Note: the PDK is modified. The flow below ran on IHP SG13G2 with a modified .lib file, in which the cells' delays, pin capacitances and power were randomly rescaled. The results are therefore not those of the original IHP SG13G2. The other PDK files (.lef, .gds, wire RC) are unchanged.

===== src/rtl/hh_row_filter3.sv =====
// hh_row_filter3
//   Horizontal 3-tap [1,2,1]/4 smoothing filter over a 16-bit pixel token
//   stream, one output token per input token, row edges replicated.
//   Sits directly downstream of the HH3 pass-through stage.
//
// Optional feature macro: HH_ROW_FILTER3_ROUND_EN
//   defined   -> f(sum) = (sum + 2) >> 2 (round half up)
//   undefined -> f(sum) = sum >> 2       (truncate)
//
// Ports:
//   CLK, RESET            clock, asynchronous active-high reset
//   In1_DATA/SEND/COUNT   upstream token (COUNT ignored)
//   In1_ACK               combinational consume strobe
//   Out1_DATA/SEND/COUNT  registered downstream token, one-cycle strobe
//   Out1_RDY              downstream can accept a token
//   Out1_ACK              downstream ack (unused)
module hh_row_filter3 #(
  parameter int IMG_WIDTH = 512,
  parameter int COL_W     = 16
) (
  input  logic        CLK,
  input  logic        RESET,
  input  logic [15:0] In1_DATA,
  input  logic        In1_SEND,
  input  logic [15:0] In1_COUNT,
  output logic        In1_ACK,
  output logic [15:0] Out1_DATA,
  output logic        Out1_SEND,
  output logic [15:0] Out1_COUNT,
  input  logic        Out1_RDY,
  input  logic        Out1_ACK
);

  typedef enum logic [1:0] {
    FIRST = 2'd0,
    RUN   = 2'd1,
    FLUSH = 2'd2
  } state_t;

  localparam logic [COL_W-1:0] LAST_COL = COL_W'(IMG_WIDTH - 1);

  state_t           state_q, state_d;
  logic [COL_W-1:0] col_q, col_d;
  logic [15:0]      p_prev2_q, p_prev2_d;
  logic [15:0]      p_prev1_q, p_prev1_d;
  logic [15:0]      out_data_q, out_data_d;
  logic             out_send_q, out_send_d;
  logic [15:0]      out_count_q, out_count_d;
  logic             fire_s;
  logic [17:0]      sum_mid_s;
  logic [17:0]      sum_edge_s;
  logic             unused_ok;

  assign unused_ok = ^{In1_COUNT, Out1_ACK};

  // Scale an 18-bit tap sum back to a 16-bit pixel.
  function automatic logic [15:0] filt(input logic [17:0] sum);
    logic [17:0] adj;
`ifdef HH_ROW_FILTER3_ROUND_EN
    adj = sum + 18'd2;
`else
    adj = sum;
`endif
    return adj[17:2];
  endfunction

  // Interior tap sum and right-edge sum (last pixel counted three times).
  always_comb begin
    sum_mid_s  = {2'b00, p_prev2_q} + {1'b0, p_prev1_q, 1'b0} + {2'b00, In1_DATA};
    sum_edge_s = {2'b00, p_prev2_q} + {1'b0, p_prev1_q, 1'b0} + {2'b00, p_prev1_q};
  end

  // Next-state, consume and emit decisions.
  always_comb begin
    state_d     = state_q;
    col_d       = col_q;
    p_prev2_d   = p_prev2_q;
    p_prev1_d   = p_prev1_q;
    out_data_d  = out_data_q;   // data holds after the strobe
    out_send_d  = 1'b0;
    out_count_d = 16'h0;
    fire_s      = 1'b0;
    case (state_q)
      FIRST: begin
        // Left edge: load both taps with the first pixel, nothing to emit yet.
        if (In1_SEND) begin
          fire_s    = 1'b1;
          p_prev2_d = In1_DATA;
          p_prev1_d = In1_DATA;
          col_d     = COL_W'(1);
          state_d   = RUN;
        end else begin
          state_d = FIRST;
        end
      end
      RUN: begin
        // The ~out_send_q term limits the rate to one token per two cycles.
        if (In1_SEND && Out1_RDY && !out_send_q) begin
          fire_s      = 1'b1;
          out_send_d  = 1'b1;
          out_data_d  = filt(sum_mid_s);
          out_count_d = 16'h1;
          p_prev2_d   = p_prev1_q;
          p_prev1_d   = In1_DATA;
          if (col_q == LAST_COL) begin
            state_d = FLUSH;
            col_d   = '0;
          end else begin
            col_d = col_q + COL_W'(1);
          end
        end else begin
          state_d = RUN;
        end
      end
      FLUSH: begin
        if (Out1_RDY && !out_send_q) begin
          out_send_d  = 1'b1;
          out_data_d  = filt(sum_edge_s);
          out_count_d = 16'h1;
          state_d     = FIRST;
        end else begin
          state_d = FLUSH;
        end
      end
      default: begin
        state_d = FIRST;
        col_d   = '0;
      end
    endcase
  end

  // Consume strobe, suppressed while in reset.
  always_comb begin
    In1_ACK = fire_s & ~RESET;
  end

  // State and output registers.
  always_ff @(posedge CLK or posedge RESET) begin
    if (RESET) begin
      state_q     <= FIRST;
      col_q       <= '0;
      p_prev2_q   <= 16'h0;
      p_prev1_q   <= 16'h0;
      out_data_q  <= 16'h0;
      out_send_q  <= 1'b0;
      out_count_q <= 16'h0;
    end else begin
      state_q     <= state_d;
      col_q       <= col_d;
      p_prev2_q   <= p_prev2_d;
      p_prev1_q   <= p_prev1_d;
      out_data_q  <= out_data_d;
      out_send_q  <= out_send_d;
      out_count_q <= out_count_d;
    end
  end

  assign Out1_DATA  = out_data_q;
  assign Out1_SEND  = out_send_q;
  assign Out1_COUNT = out_count_q;

endmodule


===== config.mk =====
export PLATFORM = ihp-sg13g2
export DESIGN_NAME = hh_row_filter3
export DESIGN_NICKNAME = d
export VERILOG_FILES = /design/src/rtl/hh_row_filter3.sv
export SDC_FILE = /design/constraint.sdc
export NUM_CORES = 1
export LEC_CHECK = 0
export ABC_AREA = 1
export BUFFER_PORTS_ARGS = -buffer_cell sg13g2_buf_2
export CAP_MARGIN = 25
export CORE_ASPECT_RATIO = 1.75
export CORE_MARGIN = 22
export CORE_UTILIZATION = 55
export CTS_CLUSTER_DIAMETER = 60
export DETAILED_ROUTE_END_ITERATION = 10
export LIB_FILES = /design/modified/sg13g2_stdcell_typ_1p20V_25C.lib
export PLACE_DENSITY = 0.82
export SLEW_MARGIN = 30
export SYNTH_ARGS = -nofsm -noshare
export SYNTH_HDL_FRONTEND = slang
export SYNTH_SLANG_ARGS = --single-unit

===== constraint.sdc =====
create_clock -name CLK -period 8.6 [get_ports CLK]
set_input_delay 2.15 -clock CLK [delete_from_list [all_inputs] [get_ports CLK]]
set_output_delay 2.15 -clock CLK [all_outputs]
set_load 0.02 [all_outputs]

===== ihp-sg13g2_excerpts/config.mk =====
# Some lines of ihp-sg13g2/config.mk
# The design's config.mk overrides what is set with ?=.
export DONT_USE_CELLS += \
sg13g2_lgcp_1 \
sg13g2_sighold \
sg13g2_slgcp_1 \
sg13g2_dfrbp_2
export IO_PLACER_V ?= Metal2
export IO_PLACER_H ?= Metal3
export MIN_ROUTING_LAYER    ?= Metal2
export MAX_ROUTING_LAYER    ?= Metal5

===== ihp-sg13g2_excerpts/tech.lef =====
# Some lines of ihp-sg13g2/lef/sg13g2_tech.lef
LAYER Metal2
  TYPE ROUTING ;
  DIRECTION VERTICAL ;
  PITCH 0.48 ;
  WIDTH 0.20 ;
END Metal2
LAYER Metal3
  TYPE ROUTING ;
  DIRECTION HORIZONTAL ;
  PITCH 0.42 ;
  WIDTH 0.20 ;
END Metal3
LAYER Metal4
  TYPE ROUTING ;
  DIRECTION VERTICAL ;
  PITCH 0.48 ;
  WIDTH 0.20 ;
END Metal4
LAYER Metal5
  TYPE ROUTING ;
  DIRECTION HORIZONTAL ;
  PITCH 0.42 ;
  WIDTH 0.20 ;
END Metal5
# Some lines of ihp-sg13g2/lef/sg13g2_stdcell.lef
SITE CoreSite
  CLASS CORE ;
  SIZE 0.48 BY 3.78 ;
END CoreSite

===== ihp-sg13g2_excerpts/setRC.tcl =====
# Some lines of ihp-sg13g2/setRC.tcl
# kohm/um and pF/um, for estimates until the routed wires are extracted.
set_layer_rc -layer Metal2 -resistance 2.53519E-03 -capacitance 1.69121E-04
set_layer_rc -layer Metal3 -resistance 1.54329E-03 -capacitance 1.82832E-04
set_layer_rc -layer Metal4 -resistance 6.31424E-04 -capacitance 1.66454E-04
set_layer_rc -layer Metal5 -resistance 6.84051E-04 -capacitance 8.57431E-05
set_wire_rc -signal -resistance 2.07259E-03 -capacitance 1.73072E-04
set_wire_rc -clock -resistance 2.48603E-03 -capacitance 1.44812E-04

===== ihp-sg13g2_excerpts/modified/cells.lib =====
/* Modified .lib (not the original IHP SG13G2 values) */
/* An excerpt, not the whole library; the values are the modified ones that the flow read. Cells:
   for some kinds of gate, the type with the most total area after synthesis (run 1). It also covers
   part of the worst setup path after layout (run 1). Some of that path's arcs have their delay
   table, with only the index points near the path's slews and loads. Further tables are examples,
   with their first few index points only. Everything else is left out. */
/* /design/modified/sg13g2_stdcell_typ_1p20V_25C.lib (modified) */
library (sg13g2_stdcell_typ_1p20V_25C) {
  delay_model : table_lookup;
  capacitive_load_unit (1,pf);
  leakage_power_unit : "1pW";
  time_unit : "1ns";
  voltage_unit : "1V";
  nom_voltage : 1.2;
  power_lut_template (POWER_7x7ds1) {
    variable_1 : input_transition_time;
    variable_2 : total_output_net_capacitance;
  }
  lu_table_template (TIMING_DELAY_7x7ds1) {
    variable_1 : input_net_transition;
    variable_2 : total_output_net_capacitance;
  }
  power_lut_template (passive_POWER_7x1ds1) {
    variable_1 : input_transition_time;
  }
  cell (sg13g2_a21o_1) {
    area : 12.7008;
    cell_leakage_power : 315.009;
    pin (X) {
      direction : "output";
      function : "((A1*A2)+B1)";
      timing () {
        related_pin : "A1";
        timing_sense : positive_unate;
        timing_type : combinational;
        cell_rise (TIMING_DELAY_7x7ds1) {
          index_1 ("0.0186, 0.0966");
          index_2 ("0.001, 0.0234");
          values ( \
            "0.0936917, 0.175694", \
            "0.135306, 0.217452" \
          );
        }
      }
    }
    pin (A1) {
      direction : "input";
      capacitance : 0.00209254;
    }
    pin (A2) {
      direction : "input";
      capacitance : 0.00216165;
    }
    pin (B1) {
      direction : "input";
      capacitance : 0.00202636;
    }
  }
  cell (sg13g2_and3_1) {
    area : 12.7008;
    cell_leakage_power : 250.792;
    pin (X) {
      direction : "output";
      function : "(A*B*C)";
      timing () {
        related_pin : "A";
        timing_sense : positive_unate;
        timing_type : combinational;
        cell_rise (TIMING_DELAY_7x7ds1) {
          index_1 ("0.0186, 0.0966");
          index_2 ("0.001, 0.0234");
          values ( \
            "0.0872034, 0.160543", \
            "0.118049, 0.191883" \
          );
        }
      }
    }
    pin (A) {
      direction : "input";
      capacitance : 0.00197786;
    }
    pin (B) {
      direction : "input";
      capacitance : 0.00196124;
    }
    pin (C) {
      direction : "input";
      capacitance : 0.00196753;
    }
  }
  cell (sg13g2_buf_1) {
    area : 7.2576;
    cell_leakage_power : 113.627;
    pin (X) {
      direction : "output";
      function : "A";
    }
    pin (A) {
      direction : "input";
      capacitance : 0.00199178;
    }
  }
  cell (sg13g2_buf_2) {
    area : 9.072;
    pin (X) {
      direction : "output";
      function : "A";
      timing () {
        related_pin : "A";
        timing_sense : positive_unate;
        timing_type : combinational;
        cell_rise (TIMING_DELAY_7x7ds1) {
          index_1 ("0.0186, 0.0966");
          index_2 ("0.001, 0.0468, 0.078");
          values ( \
            "0.0437333, 0.0984376, 0.132574", \
            "0.0729366, 0.128484, 0.162583" \
          );
        }
      }
    }
    pin (A) {
      direction : "input";
      capacitance : 0.00230495;
    }
  }
  cell (sg13g2_dfrbpq_1) {
    area : 48.9888;
    cell_leakage_power : 684.091;
    pin (Q) {
      direction : "output";
      function : "IQ";
      timing () {
        related_pin : "CLK";
        timing_sense : non_unate;
        timing_type : rising_edge;
        cell_rise (TIMING_DELAY_7x7ds1) {
          index_1 ("0.0186, 0.0966, 0.174");
          index_2 ("0.001, 0.0234");
          values ( \
            "0.121923, 0.172814", \
            "0.151229, 0.202568", \
            "0.171251, 0.222495" \
          );
        }
      }
    }
    pin (CLK) {
      direction : "input";
      capacitance : 0.00326822;
      internal_power () {
        rise_power (passive_POWER_7x1ds1) {
          index_1 ("0.0186, 0.0966");
          values ( \
            "0.0151341, 0.0146049" \
          );
        }
      }
    }
    pin (D) {
      direction : "input";
      capacitance : 0.00167515;
    }
    pin (RESET_B) {
      direction : "input";
      capacitance : 0.00600226;
    }
    ff (IQ,IQN) {
      clear : "RESET_B'";
      clocked_on : "CLK";
      next_state : "D";
    }
  }
  cell (sg13g2_inv_1) {
    area : 5.4432;
    cell_leakage_power : 73.0837;
    pin (Y) {
      direction : "output";
      function : "!(A)";
      timing () {
        related_pin : "A";
        timing_sense : negative_unate;
        timing_type : combinational;
        cell_rise (TIMING_DELAY_7x7ds1) {
          index_1 ("0.0186, 0.0966");
          index_2 ("0.001, 0.0234");
          values ( \
            "0.0252946, 0.104423", \
            "0.0489951, 0.156676" \
          );
        }
      }
    }
    pin (A) {
      direction : "input";
      capacitance : 0.0026954;
    }
  }
  cell (sg13g2_mux2_1) {
    area : 18.144;
    cell_leakage_power : 268.51;
    pin (X) {
      direction : "output";
      function : "(!S*A0)+(S*A1)";
      timing () {
        related_pin : "A0";
        timing_sense : positive_unate;
        timing_type : combinational;
        cell_rise (TIMING_DELAY_7x7ds1) {
          index_1 ("0.0186, 0.0966, 0.174");
          index_2 ("0.001, 0.0234, 0.039");
          values ( \
            "0.0598771, 0.1134, 0.147043", \
            "0.0867929, 0.140568, 0.174284", \
            "0.105109, 0.159561, 0.193385" \
          );
        }
      }
    }
    pin (A0) {
      direction : "input";
      capacitance : 0.0025303;
    }
    pin (A1) {
      direction : "input";
      capacitance : 0.002625;
    }
    pin (S) {
      direction : "input";
      capacitance : 0.00459578;
    }
  }
  cell (sg13g2_nand2_1) {
    area : 7.2576;
    cell_leakage_power : 143.805;
    pin (Y) {
      direction : "output";
      function : "!(A*B)";
      timing () {
        related_pin : "A";
        timing_sense : negative_unate;
        timing_type : combinational;
        cell_rise (TIMING_DELAY_7x7ds1) {
          index_1 ("0.0186, 0.0966");
          index_2 ("0.001, 0.0234, 0.039");
          values ( \
            "0.0188559, 0.072094, 0.10798", \
            "0.0362756, 0.107496, 0.144662" \
          );
        }
      }
      internal_power () {
        related_pin : "B";
        rise_power (POWER_7x7ds1) {
          index_1 ("0.0186, 0.0966");
          index_2 ("0.001, 0.0234");
          values ( \
            "0.00178388, 0.0019188", \
            "0.00164437, 0.00179431" \
          );
        }
      }
    }
    pin (A) {
      direction : "input";
      capacitance : 0.00285707;
    }
    pin (B) {
      direction : "input";
      capacitance : 0.00294834;
    }
  }
  cell (sg13g2_nor2_1) {
    area : 7.2576;
    cell_leakage_power : 79.6066;
    pin (Y) {
      direction : "output";
      function : "!(A+B)";
      timing () {
        related_pin : "B";
        timing_sense : negative_unate;
        timing_type : combinational;
        cell_rise (TIMING_DELAY_7x7ds1) {
          index_1 ("0.0186, 0.0966, 0.174");
          index_2 ("0.001, 0.0234");
          values ( \
            "0.0368614, 0.174599", \
            "0.060651, 0.211316", \
            "0.0735012, 0.245907" \
          );
        }
      }
    }
    pin (A) {
      direction : "input";
      capacitance : 0.00325353;
    }
    pin (B) {
      direction : "input";
      capacitance : 0.00312339;
    }
  }
  cell (sg13g2_nor2b_1) {
    area : 9.072;
    pin (Y) {
      direction : "output";
      function : "!(A+!B_N)";
      timing () {
        related_pin : "B_N";
        timing_sense : positive_unate;
        timing_type : combinational;
        cell_rise (TIMING_DELAY_7x7ds1) {
          index_1 ("0.0186, 0.0966");
          index_2 ("0.001, 0.0234, 0.039");
          values ( \
            "0.0747662, 0.211327, 0.304714", \
            "0.109646, 0.246464, 0.340138" \
          );
        }
      }
    }
    pin (A) {
      direction : "input";
      capacitance : 0.00312812;
    }
    pin (B_N) {
      direction : "input";
      capacitance : 0.00242455;
    }
  }
  cell (sg13g2_o21ai_1) {
    area : 9.072;
    cell_leakage_power : 159.566;
    pin (Y) {
      direction : "output";
      function : "!((A1+A2)*B1)";
      timing () {
        related_pin : "A1";
        timing_sense : negative_unate;
        timing_type : combinational;
        cell_rise (TIMING_DELAY_7x7ds1) {
          index_1 ("0.0186, 0.0966");
          index_2 ("0.001, 0.0234, 0.039");
          values ( \
            "0.0568153, 0.190083, 0.281336", \
            "0.0810461, 0.217627, 0.309121" \
          );
        }
      }
      internal_power () {
        related_pin : "B1";
        rise_power (POWER_7x7ds1) {
          index_1 ("0.0186, 0.0966, 0.174");
          index_2 ("0.001, 0.0234, 0.039");
          values ( \
            "0.00181245, 0.00236207, 0.00235391", \
            "0.00164831, 0.00210947, 0.00215118", \
            "0.001807, 0.00195466, 0.00210059" \
          );
        }
      }
    }
    pin (A1) {
      direction : "input";
      capacitance : 0.00370871;
    }
    pin (A2) {
      direction : "input";
      capacitance : 0.00367466;
    }
    pin (B1) {
      direction : "input";
      capacitance : 0.00353059;
    }
  }
  cell (sg13g2_or2_1) {
    area : 9.072;
    cell_leakage_power : 116.044;
    pin (X) {
      direction : "output";
      function : "(A+B)";
      timing () {
        related_pin : "A";
        timing_sense : positive_unate;
        timing_type : combinational;
        cell_rise (TIMING_DELAY_7x7ds1) {
          index_1 ("0.0186, 0.0966, 0.174");
          index_2 ("0.001, 0.0234, 0.039");
          values ( \
            "0.0603124, 0.130905, 0.177378", \
            "0.100078, 0.17123, 0.21776", \
            "0.125722, 0.197804, 0.244291" \
          );
        }
      }
    }
    pin (A) {
      direction : "input";
      capacitance : 0.00214781;
    }
    pin (B) {
      direction : "input";
      capacitance : 0.00199849;
    }
  }
  cell (sg13g2_tielo) {
    area : 7.2576;
    cell_leakage_power : 58.4265;
    pin (L_LO) {
      direction : "output";
      function : "0";
    }
  }
  cell (sg13g2_xnor2_1) {
    area : 14.5152;
    cell_leakage_power : 340.842;
    pin (Y) {
      direction : "output";
      function : "!(A^B)";
      timing () {
        related_pin : "A";
        timing_sense : non_unate;
        timing_type : combinational;
        cell_rise (TIMING_DELAY_7x7ds1) {
          index_1 ("0.0186, 0.0966");
          index_2 ("0.001, 0.0234");
          values ( \
            "0.056028, 0.192007", \
            "0.0843959, 0.22514" \
          );
        }
      }
    }
    pin (A) {
      direction : "input";
      capacitance : 0.00567801;
    }
    pin (B) {
      direction : "input";
      capacitance : 0.00513919;
    }
  }
}

# results with the modified .lib
* Use of the excerpt's cells after synthesis (run 1)
** Instances and area
- dfrbpq_1 :: count 67, area 3282.2 um2
- nand2_1 :: count 218, area 1582.2 um2
- o21ai_1 :: count 76, area 689.5 um2
- inv_1 :: count 105, area 571.5 um2
- nor2_1 :: count 41, area 297.6 um2
- buf_1 :: count 28, area 203.2 um2
- a21o_1 :: count 6, area 76.2 um2
- mux2_1 :: count 4, area 72.6 um2
- nor2b_1 :: count 8, area 72.6 um2
- xnor2_1 :: count 3, area 43.5 um2
- and3_1 :: count 1, area 12.7 um2
- or2_1 :: count 1, area 9.1 um2
- tielo :: count 1, area 7.3 um2
- other types (17) :: count 132, area 1339.0 um2
- total :: count 691, area 8259.1 um2

* Slew, load and delay along the final worst setup path (run 1)
With extracted wires. A load is pins plus wire; the timer also models wire resistance, so a delay can differ from the table's value at that load.
** Launch
- Path kind :: in2out
- Input arrival :: 2.1500 ns
** Arc by arc
- buf_2 :: timing arc A to X, transitions rise to rise, wire delay to the input 0.0000 ns, input slew 0.0001 ns, fanout 1, output load 0.0046 pF, arc delay 0.0411 ns, arrival at the output 2.1911 ns
- nor2b_1 :: timing arc B_N to Y, transitions rise to rise, wire delay to the input 0.0000 ns, input slew 0.0161 ns, fanout 3, output load 0.0154 pF, arc delay 0.1614 ns, arrival at the output 2.3526 ns
- nand2_1 :: timing arc A to Y, transitions rise to fall, wire delay to the input 0.0002 ns, input slew 0.1484 ns, fanout 3, output load 0.0132 pF, arc delay 0.1089 ns, arrival at the output 2.4617 ns
- nor2_1 :: timing arc B to Y, transitions fall to rise, wire delay to the input 0.0001 ns, input slew 0.0877 ns, fanout 3, output load 0.0142 pF, arc delay 0.1456 ns, arrival at the output 2.6074 ns
- inv_1 :: timing arc A to Y, transitions rise to fall, wire delay to the input 0.0000 ns, input slew 0.1435 ns, fanout 3, output load 0.0128 pF, arc delay 0.1167 ns, arrival at the output 2.7241 ns
- nand2_1 :: timing arc A to Y, transitions fall to rise, wire delay to the input 0.0001 ns, input slew 0.0860 ns, fanout 7, output load 0.0311 pF, arc delay 0.1206 ns, arrival at the output 2.8448 ns
- nand2_1 :: timing arc A to Y, transitions rise to fall, wire delay to the input 0.0006 ns, input slew 0.1160 ns, fanout 1, output load 0.0059 pF, arc delay 0.0680 ns, arrival at the output 2.9134 ns
- inv_1 :: timing arc A to Y, transitions fall to rise, wire delay to the input 0.0001 ns, input slew 0.0615 ns, fanout 1, output load 0.0052 pF, arc delay 0.0559 ns, arrival at the output 2.9694 ns
- buf_2 :: timing arc A to X, transitions rise to rise, wire delay to the input 0.0001 ns, input slew 0.0445 ns, fanout 1, output load 0.0236 pF, arc delay 0.0803 ns, arrival at the output 3.0498 ns
** At the end point
- Data arrival time :: 3.0502 ns
- Data required time :: 6.4500 ns
- Setup slack :: 3.3998 ns

# results with the modified .lib
==> flow_metrics.tcl, run 1 <==
set metrics [dict create \
    critical_path.max_stage_delay_ns 0.16 \
    yosysUniqueCellTypes 30 \
    drive_above_1_share_pct 13.21 \
    io_buffers 38 \
    synth.area.top_cells "dfrbpq_1, nand2_1, o21ai_1" \
    die_w_um 136.6 \
    setup_violations 0 \
    end_kind "primary output" \
    route.detailed.drc 0 \
    synth_compound_gate_area_share_pct 10.68 \
    fin_util_pct 65.49 \
    wl_um 14570 \
    drtAntennaViolNets 0 \
    hold_violations 0 \
    finalSetupTns_ns 0 \
    period_share_pct 60.47 \
    cp_num_buf_inv 4 \
    place.gp.congestion 0.5299 \
    critical_path_required_ns 6.45 \
    synthCells 691 \
    maxSlewHeadroom_pct 88.97 \
    worstPathArrival_ns 3.05 \
    yosys.area.top_type "dfrbpq_1" \
    status "finished with violations" \
    grt_use_metal4_pct 0.06656 \
    whs_path_depth 2 \
    synth_top_area_share_pct 39.74 \
    grt_max_degree 17 \
    synth_area_mm2 0.008259 \
    cpMostUsedCell "nand2_1" \
    coreArea_mm2 0.01463 \
    fanout_violations 1 \
    fmax_mhz 192.3 \
    yosysMostFrequentCell "nand2_1" \
    fp.dieH_um 206.1 \
    cp-start-kind "primary input" \
    use_metal3_pct 10.33 \
    worst_pin_slew_ns 0.2766 \
    grt_use_metal2_pct 20.25 \
    h-tree-depth 4 \
    ys_seq_area_share_pct 39.74 \
    initialDrtViolationCount 205 \
    pin_count 71 \
    wl_per_cell_um 18.87 \
    clkLatencyLatePin_ns 0.21 \
    clock_sinks 67 \
    vias 4257 \
    slew_violations 0 \
    die-area_mm2 0.02816 \
    rsz0062_at_grt "no" \
    critical_path_depth 9 \
    synthXorXnorAreaFrac_pct 0.8787 \
    cp_cell_sequence "buf_2 -> nor2b_1 -> nand2_1 -> nor2_1 -> inv_1 -> nand2_1 -> nand2_1 -> inv_1 -> buf_2" \
    leakage_uw 0.4181 \
    clk_pin_slew_worst_paths_ns 0.02 \
    yosys.area_share.simple_pct 36.51 \
    ys_warn_count 1 \
    synthMuxAreaShare_pct 0.8787 \
    vdd.ir_drop.worst_mv 2.285 \
    dp_hpwl_um 11690 \
    antenna_found_initial 0 \
    row_count 42 \
    cts_root_buffer "buf_8" \
    timing.reg2reg.worst_path_depth 25 \
    numCtsBuffers 17 \
    cts_tree "done" \
    synth.avg_cell_area_um2 11.95 \
    path_class "in2out" \
    vias_per_cell 5.514 \
    drtPass1Iterations 5 \
    path_max_fanout 7 \
    place_inst 742 \
    fin_ws_ns 3.400 \
    clockBufferDepth 2 \
    diodes 0 \
    grt_overflow 0 \
    ys_ff_latch 67 \
    cts_hold_buf 0 \
    fin_worst_skew_ns 0.004637 \
    instances_no_fill 772 \
    violations "fanout limit" \
    drv_cap 0 \
    grtUsageTotal_pct 7.389 \
    hp-class "reg2reg" \
    dpl_worst_slack_ns 3.392 \
    grt_pass1_vias 4004 \
    tap_cells 0 \
    postCtsSetupBuffers 0 \
    grt_pass1_wl_um 23490 \
    power_uw 1977 \
    start_util_pct 56.45 \
    synth_flop_cell "dfrbpq_1" \
    grt_busiest_layer "Metal2" \
    layout_min_cycle_time_ns 5.200 \
    cp_top_family "simple AND/OR/NAND/NOR gates" \
    synth_comb_area_leader "simple AND/OR/NAND/NOR gates" \
    layout.nets 798 \
    cp_slowest_cell "nor2b_1" \
    yosys-top-cells-count "nand2_1, inv_1, o21ai_1, dfrbpq_1, nand3_1" \
    area_growth_syn_to_layout_pct 16.01 \
    cts_resized 0 \
    power_density_mw_per_mm2 206.3 \
]
==> layout make-up <==
type                    instances  area [µm²]
fillers                       779        5049
multi-input cells             477        4042
flip-flops and latches         67        3282
clock buffers                  30       938.0
inverters                     113       633.2
repair buffers                 70       577.0
tie cells                      15       108.9
==> per-layer routing <==
layer   routed length (µm)  share of wire, %
Metal2                8428                58
Metal3                5509                38
Metal4                 633               4.3
Metal5                   0                 0
==> final timing paths <==
path / start / slack (ns) / to
min: Out1_DATA[9]$_DFFE_PP0P_ / 0.22 / Out1_DATA[9]$_DFFE_PP0P_
min reg2reg: Out1_DATA[9]$_DFFE_PP0P_ / 0.22 / Out1_DATA[9]$_DFFE_PP0P_
max reg2reg: state_q[0]$_DFFE_PP0P_ / 6.63 / Out1_DATA[15]$_DFFE_PP0P_
max in group asynchronous: RESET / 5.69 / p_prev1_q[14]$_DFFE_PP0P_
max: Out1_RDY / 3.40 / In1_ACK
min in group asynchronous: RESET / 2.33 / Out1_DATA[1]$_DFFE_PP0P_
==> logic make-up (layout without fill, tap and decap cells) <==
| logic type | after synthesis | after routing |
|---|---|---|
| AOI/OAI and AO/OA | 93 | 93 |
| xor gates and xnor gates | 5 | 5 |
| buffers and inverters | 146 | 213 |
| DFF | 67 | 67 |
| muxes | 4 | 4 |
| other | 1 | 15 |
| and+or+nand+nor | 375 | 375 |
==> cell usage in the layout, fill, tap and decap left out <==
cell,instances
a21o_1,6
a21oi_1,8
a221oi_1,3
and2_1,1
and3_1,1
buf_1,32
buf_16,16
buf_2,38
buf_4,13
buf_8,1
dfrbpq_1,67
inv_1,105
inv_2,7
inv_4,1
mux2_1,4
nand2_1,218
nand2_2,24
nand2b_1,10
nand2b_2,1
nand3_1,56
nand3b_1,6
nand4_1,3
nor2_1,41
nor2_2,1
nor2b_1,8
nor3_1,3
nor4_1,1
o21ai_1,76
or2_1,1
tielo,15
xnor2_1,3
xor2_1,2
==> worst register-to-register path, stage delays in order (launching register included) <==
cell	delay [ns]
dfrbpq_1	0.16
inv_4	0.05
nand2_2	0.06
buf_1	0.15
buf_1	0.13
nand2_1	0.05
nor2b_1	0.09
inv_1	0.06
nand3_1	0.07
nand2_1	0.05
nand2_2	0.06
nand3_1	0.05
nand3_1	0.08
nand2b_1	0.06
nand3_1	0.09
nand2_2	0.04
nand3_1	0.09
nand2_2	0.04
nand3_1	0.10
nand2_2	0.05
nand3_1	0.12
nand2_2	0.05
nand3_1	0.07
nand2_1	0.05
nand2_2	0.04
nand2_2	0.03
==> through the flow <==
step | hold WS, ns | cell area (µm²)
CTS | 0.2251 | 9582
floorplan | 0.2107 | 8361
global route | 0.2356 | 9582
finish | 0.2234 | 9582
detailed placement | 0.2196 | 8644
global placement | 0.2174 | 8644
==> report_power, final <==
| part | total [µW] | internal (µW) | switching (µW) |
|---|---|---|---|
| Combinational | 575 | 225 | 350 |
| Sequential | 812 | 779 | 33.5 |
| Clock | 590 | 475 | 114 |
| Total | 1980 | 1480 | 497 |
==> sequential cells by signal (all words and copies together) (netlist names) <==
| name | flops |
|---|---|
| col_q | 16 |
| p_prev1_q | 16 |
| state_q | 2 |
| Out1_DATA | 16 |
| p_prev2_q | 16 |
| Out1_COUNT | 1 |
Note: power is estimated with default switching activity, not from simulation.
==> run 2: changes to the inputs <==
ABC_AREA = 0   (was 1)
CORE_UTILIZATION = 54   (was 55)
PLACE_DENSITY = 0.83   (was 0.82)
clock period = 4.7 ns   (was 8.6 ns; I/O delays follow)
# results with the modified .lib
==> run 2 against run 1 <==
Routed wire length increased by 15%. Combinational power up 68%. Sequential share of layout area shrank 1.3 points. Highest routed layer unchanged. Cell area up 4.0%. The flow still finishes with violations (fanout limit). Largest cell class unchanged.
==> flow_metrics.tcl, run 2 <==
set metrics [dict create \
    status "finished with violations" \
    violations "fanout limit" \
    place.gp.congestion 0.5163 \
    tap_cells 0 \
    row_count 45 \
    leakage_uw 0.5286 \
    yosysUniqueCellTypes 40 \
    diodes 0 \
    clk_pin_slew_worst_paths_ns 0.02 \
    numCtsBuffers 17 \
    r2r_start "p_prev1_q[1]$_DFFE_PP0P_" \
    cp-startpoint "In1_DATA[0]" \
    worst_pin_slew_ns 0.4452 \
    hold_violations 0 \
    grt_max_degree 17 \
    dpl_worst_slack_ns 0.8836 \
    end_kind "register" \
    yosys-top-cells-count "dfrbpq_1, nor2_1, nand2_1, a21oi_1, buf_1" \
    grt_pass1_wl_um 26270 \
    setup_violations 0 \
    coreArea_mm2 0.01657 \
    fmax_mhz 271.8 \
    timing.reg2reg.worst_path_depth 16 \
    synth_flop_cell "dfrbpq_1" \
    cts_tree "done" \
    pin_count 71 \
    fin_worst_skew_ns 0.003452 \
    drtAntennaViolNets 0 \
    hold_start "Out1_DATA[8]$_DFFE_PP0P_" \
    path_max_fanout 6 \
    route.detailed.drc 0 \
    ys_warn_count 1 \
    holdWs_ns 0.2174 \
    yosysMostFrequentCell "dfrbpq_1" \
    cts_hold_buf 0 \
    hp-class "reg2reg" \
    fin_ws_ns 1.021 \
    vdd.ir_drop.worst_mv 5.559 \
    layout_min_cycle_time_ns 3.679 \
    synth_top_area_share_pct 36.22 \
    ys_seq_area_share_pct 36.22 \
    drtPass1Iterations 5 \
    area_growth_syn_to_layout_pct 9.992 \
    synth_area_mm2 0.009061 \
    io_buffers 38 \
    maxSlewHeadroom_pct 82.25 \
    vias_per_cell 6.423 \
    layout.nets 707 \
    power_density_mw_per_mm2 345.4 \
    synthCells 632 \
    final_common_cell "dfrbpq_1" \
    yosys.area.top_type "dfrbpq_1" \
    multi_input_area_mm2 0.004888 \
    antenna_found_initial 0 \
    h-tree-depth 4 \
    cts_resized 0 \
    clock_sinks 67 \
    rsz0062_at_grt "no" \
    slew_violations 0 \
    path_class "in2reg" \
    whs_path_depth 2 \
    start_util_pct 54.67 \
    grt_pass1_vias 4039 \
    cp-start-kind "primary input" \
    seqCellArea_mm2 0.003282 \
    fanout_violations 1 \
    worstPathArrival_ns 3.80 \
    clockBufferDepth 2 \
    wl_um 16720 \
    fin_util_pct 60.13 \
    fp.dieH_um 215.4 \
    grt_overflow 0 \
    drv_cap 0 \
    layout_common_cells "dfrbpq_1, nor2_1, nand2_1" \
    synth.area.top_cells "dfrbpq_1, xnor2_1, a21oi_1" \
    die_w_um 141.9 \
    die-area_mm2 0.03056 \
    initialDrtViolationCount 283 \
    postCtsSetupBuffers 0 \
    nFillCells 873 \
    dp_hpwl_um 12980 \
    ys_ff_latch 67 \
    finalSetupTns_ns 0 \
    cts_root_buffer "buf_8" \
    synth.avg_cell_area_um2 14.34 \
    grtUsageTotal_pct 7.806 \
    wl_per_cell_um 24.55 \
    period_share_pct 78.28 \
    drive_above_1_share_pct 13.66 \
    clkLatencyLatePin_ns 0.21 \
    critical_path_required_ns 4.82 \
    vias 4374 \
]
run 2: cell count changes after synthesis, moves of 24 or more:
cell / before / now
a21oi_1: 8 / 56
buf_1: 28 / 53
inv_1: 105 / 25
nand2_1: 218 / 58
nand2_2: 24 / 0
nand3_1: 56 / 16
nor2_1: 41 / 65
o21ai_1: 76 / 49
xnor2_1: 3 / 47
run 2: cell type report:
class,instances,area share [%]
sequential,67,32.93
multi-input combinational,469,49.04
tie,15,1.092
clock buffer,30,9.412
inverter,26,1.438
timing repair buffer,74,6.080
run 2: path summary, 6_finish.rpt:
kind	to	slack, ns
max in group asynchronous	p_prev1_q[0]$_DFFE_PP0P_	2.65
min in group asynchronous	Out1_DATA[8]$_DFFE_PP0P_	1.26
worst max-delay path	Out1_DATA[15]$_DFFE_PP0P_	1.02
worst min register to register	Out1_DATA[8]$_DFFE_PP0P_	0.22
worst min-delay path	Out1_DATA[8]$_DFFE_PP0P_	0.22
worst max register to register	Out1_DATA[15]$_DFFE_PP0P_	1.32
run 2: kinds of logic after synthesis:
group / Yosys count / share of synthesized area [%]
and+or+nand+nor: 238 / 22.67
AOI/OAI and AO/OA: 138 / 15.28
buffers and inverters: 95 / 9.752
DFF: 67 / 36.22
xor gates and xnor gates: 68 / 10.89
muxes: 25 / 5.106
other: 1 / 0.08010
run 2: through the flow:
stage                     area (µm²)  total power, µW  cells
after floorplan                 9163             2205    646
after global placement          9028             2307    651
after detailed placement        9028             2348    651
after CTS                       9967             3448    681
after global routing            9967             3570    681
final                           9967             3442    681
run 2: report_power, final:
part / switching (µW) / total (µW) / internal (µW)
logic: 474 / 967 / 493
registers: 81.6 / 1390 / 1310
clock network: 219 / 1090 / 869
run 2: per-layer routing:
| metal | track usage (%) | vias to the layer above | wire [µm] |
|---|---|---|---|
| Metal1 | - | 2224 | - |
| Metal5 | 0 | - | 0 |
| Metal4 | 0.5420 | 0 | 1149 |
| Metal2 | 23.15 | 1950 | 9605 |
| Metal3 | 9.374 | 200 | 5961 |
run 2: critical path, cell delays in order:
cell and delay, ns:
buf_2 0.06, nand2_1 0.05, mux2_1 0.10, o21ai_1 0.10
nand3_1 0.14, a221oi_1 0.30, a21o_1 0.19, a22oi_1 0.14
o21ai_1 0.25, a21o_2 0.22, nand3_1 0.06, nand3_1 0.08
o21ai_1 0.12, o21ai_1 0.26, a21oi_1 0.16, nor4_1 0.20
a21o_1 0.19
==> run 3: changes to the inputs <==
CORE_UTILIZATION = 55   (was 54)
PLACE_DENSITY = 0.81   (was 0.83)
clock period = 3.55 ns   (was 4.7 ns; I/O delays follow)
# results with the modified .lib
==> run 3 against run 2 <==
The flow still finishes with violations (fanout limit). Routed wire length shrank 0.35%. Combinational power up 32%. Sequential power is 32% higher. Utilization is 2.0 points higher. Critical endpoint unchanged. Largest power group unchanged.
==> flow_metrics.tcl, run 3 (same netlist as run 2, synthesis figures left out) <==
set metrics [dict create \
    status "finished with violations" \
    violations "fanout limit" \
    numCtsBuffers 17 \
    cp_cell_sequence "a22oi_1 -> o21ai_1 -> a221oi_1 -> a221oi_1 -> nor3_1 -> nor4_1 -> nor2_2 -> xnor2_1 -> a21oi_2 -> a21oi_1 -> nand3_1 -> o21ai_1 -> o21ai_1 -> nor4_1 -> nor4_1 -> a21o_1" \
    rsz0062_at_grt "no" \
    dp_hpwl_um 13210 \
    wl_metal3_um 5853 \
    path_class "reg2reg" \
    antenna_found_initial 0 \
    clock_sinks 67 \
    clkLatencyLatePin_ns 0.22 \
    vias_per_cell 6.418 \
    row_count 44 \
    top_layer "Metal5" \
    grt_pass1_wl_um 26170 \
    route.detailed.drc 0 \
    vdd.ir_drop.worst_mv 4.001 \
    cp_slowest_cell "a221oi_1" \
    fp.dieH_um 213.8 \
    fin_worst_skew_ns 0.01496 \
    drive_above_1_share_pct 13.64 \
    cp-start-kind "register" \
    wl_um 16660 \
    power_density_mw_per_mm2 456.9 \
    wl_metal4_um 1062 \
    wl_metal2_um 9720 \
    final_common_cell "dfrbpq_1" \
    power_uw 4557 \
    hold_violations 0 \
    r2r-end "Out1_DATA[15]$_DFFE_PP0P_" \
    io_buffers 38 \
    worst_pin_slew_ns 0.4595 \
    leakage_uw 0.5008 \
    instances_no_fill 682 \
    multi_input_area_mm2 0.004888 \
    crit_path_end "Out1_DATA[15]$_DFFE_PP0P_" \
    diodes 0 \
    tap_cells 0 \
    initialDrtViolationCount 266 \
    grt_max_degree 17 \
    fin_ws_ns 0.3857 \
    r2r_start "p_prev1_q[1]$_DFFE_PP0P_" \
    reg2reg_slack_ns 0.39 \
    drtPass1Iterations 4 \
    place.gp.congestion 0.5396 \
    fmax_mhz 316.0 \
    coreArea_mm2 0.01605 \
    nFillCells 809 \
    layout.nets 708 \
    clk_pin_slew_worst_paths_ns 0.02 \
    critical_path_depth 16 \
    fanout_violations 1 \
    critical_path.max_stage_delay_ns 0.47 \
    maxSlewHeadroom_pct 81.68 \
    cts_resized 0 \
    start_util_pct 56.47 \
    drv_cap 0 \
    pin_count 71 \
    cts_hold_buf 0 \
    seqCellArea_mm2 0.003282 \
    cts_tree "done" \
    wl_per_cell_um 24.42 \
    die-area_mm2 0.03015 \
    hp-class "reg2reg" \
    grtUsageTotal_pct 7.782 \
    critical_path_required_ns 3.67 \
    cts_root_buffer "buf_8" \
    postCtsSetupBuffers 0 \
    timing.reg2reg.worst_path_depth 16 \
    path_max_fanout 7 \
    worstPathArrival_ns 3.29 \
    cp-startpoint "p_prev1_q[1]$_DFFE_PP0P_" \
    period_share_pct 89.14 \
    layout_min_cycle_time_ns 3.164 \
    die_w_um 141.0 \
    slew_violations 0 \
    layout_common_cells "dfrbpq_1, nor2_1, nand2_1" \
    clockBufferDepth 2 \
    grt_pass1_vias 4009 \
    h-tree-depth 4 \
    place_inst 652 \
    fin_util_pct 62.16 \
    finalSetupTns_ns 0 \
    cp_top_family "compound AO/OA/AOI/OAI gates" \
    cp_num_buf_inv 0 \
    setup_violations 0 \
    area_growth_syn_to_layout_pct 10.07 \
    drtAntennaViolNets 0 \
    dpl_worst_slack_ns 0.1951 \
    end_kind "register" \
    vias 4377 \
    grt_overflow 0 \
]
-- run 3: cell types whose count changed in the layout (fill, tap and decap cells not counted), sizes merged --
cell	delta
buf	+1
-- run 3: worst min-delay path by stage --
stage	from	cells after the start	slack [ns]	to
final	Out1_DATA[13]$_DFFE_PP0P_	2	0.22	Out1_DATA[13]$_DFFE_PP0P_
after CTS	Out1_DATA[13]$_DFFE_PP0P_	2	0.22	Out1_DATA[13]$_DFFE_PP0P_
after global placement	Out1_DATA[12]$_DFFE_PP0P_	2	0.22	Out1_DATA[12]$_DFFE_PP0P_
after floorplan	col_q[14]$_DFFE_PP0P_	2	0.22	col_q[14]$_DFFE_PP0P_
after global routing	Out1_DATA[7]$_DFFE_PP0P_	2	0.24	Out1_DATA[7]$_DFFE_PP0P_
after detailed placement	Out1_DATA[12]$_DFFE_PP0P_	2	0.22	Out1_DATA[12]$_DFFE_PP0P_
-- run 3: tightest hold or removal path, stage by stage (launching register included) --
cell	delay, ns
dfrbpq_1	0.13
nand2_1	0.03
o21ai_1	0.03
-- run 3: metal layers --
| layer | global-route usage (%) | vias to the layer above |
|---|---|---|
| Metal2 | 22.86 | 1973 |
| Metal1 | - | 2226 |
| Metal3 | 9.653 | 175 |
| Metal4 | 0.3268 | 3 |
| Metal5 | 0 | - |
-- run 3: report_power, final --
group / switching, µW / internal, µW
Sequential: 114 / 1730
Clock: 285 / 1150
Combinational: 622 / 656
-- run 3: metrics by stage --
stage / area (µm²) / hold slack, ns
final: 9974 / 0.2187
after global routing: 9974 / 0.2371
after CTS: 9974 / 0.2219
after detailed placement: 9036 / 0.2162
after global placement: 9036 / 0.2151
after floorplan: 9163 / 0.2242
-- run 3: area by class of cell --
type,instances,share of cell area [%]
Clock buffer,30,9.405
Inverter,26,1.437
Multi-Input combinational cell,469,49.01
Sequential cell,67,32.91
Tie cell,15,1.092
Timing Repair Buffer,75,6.149
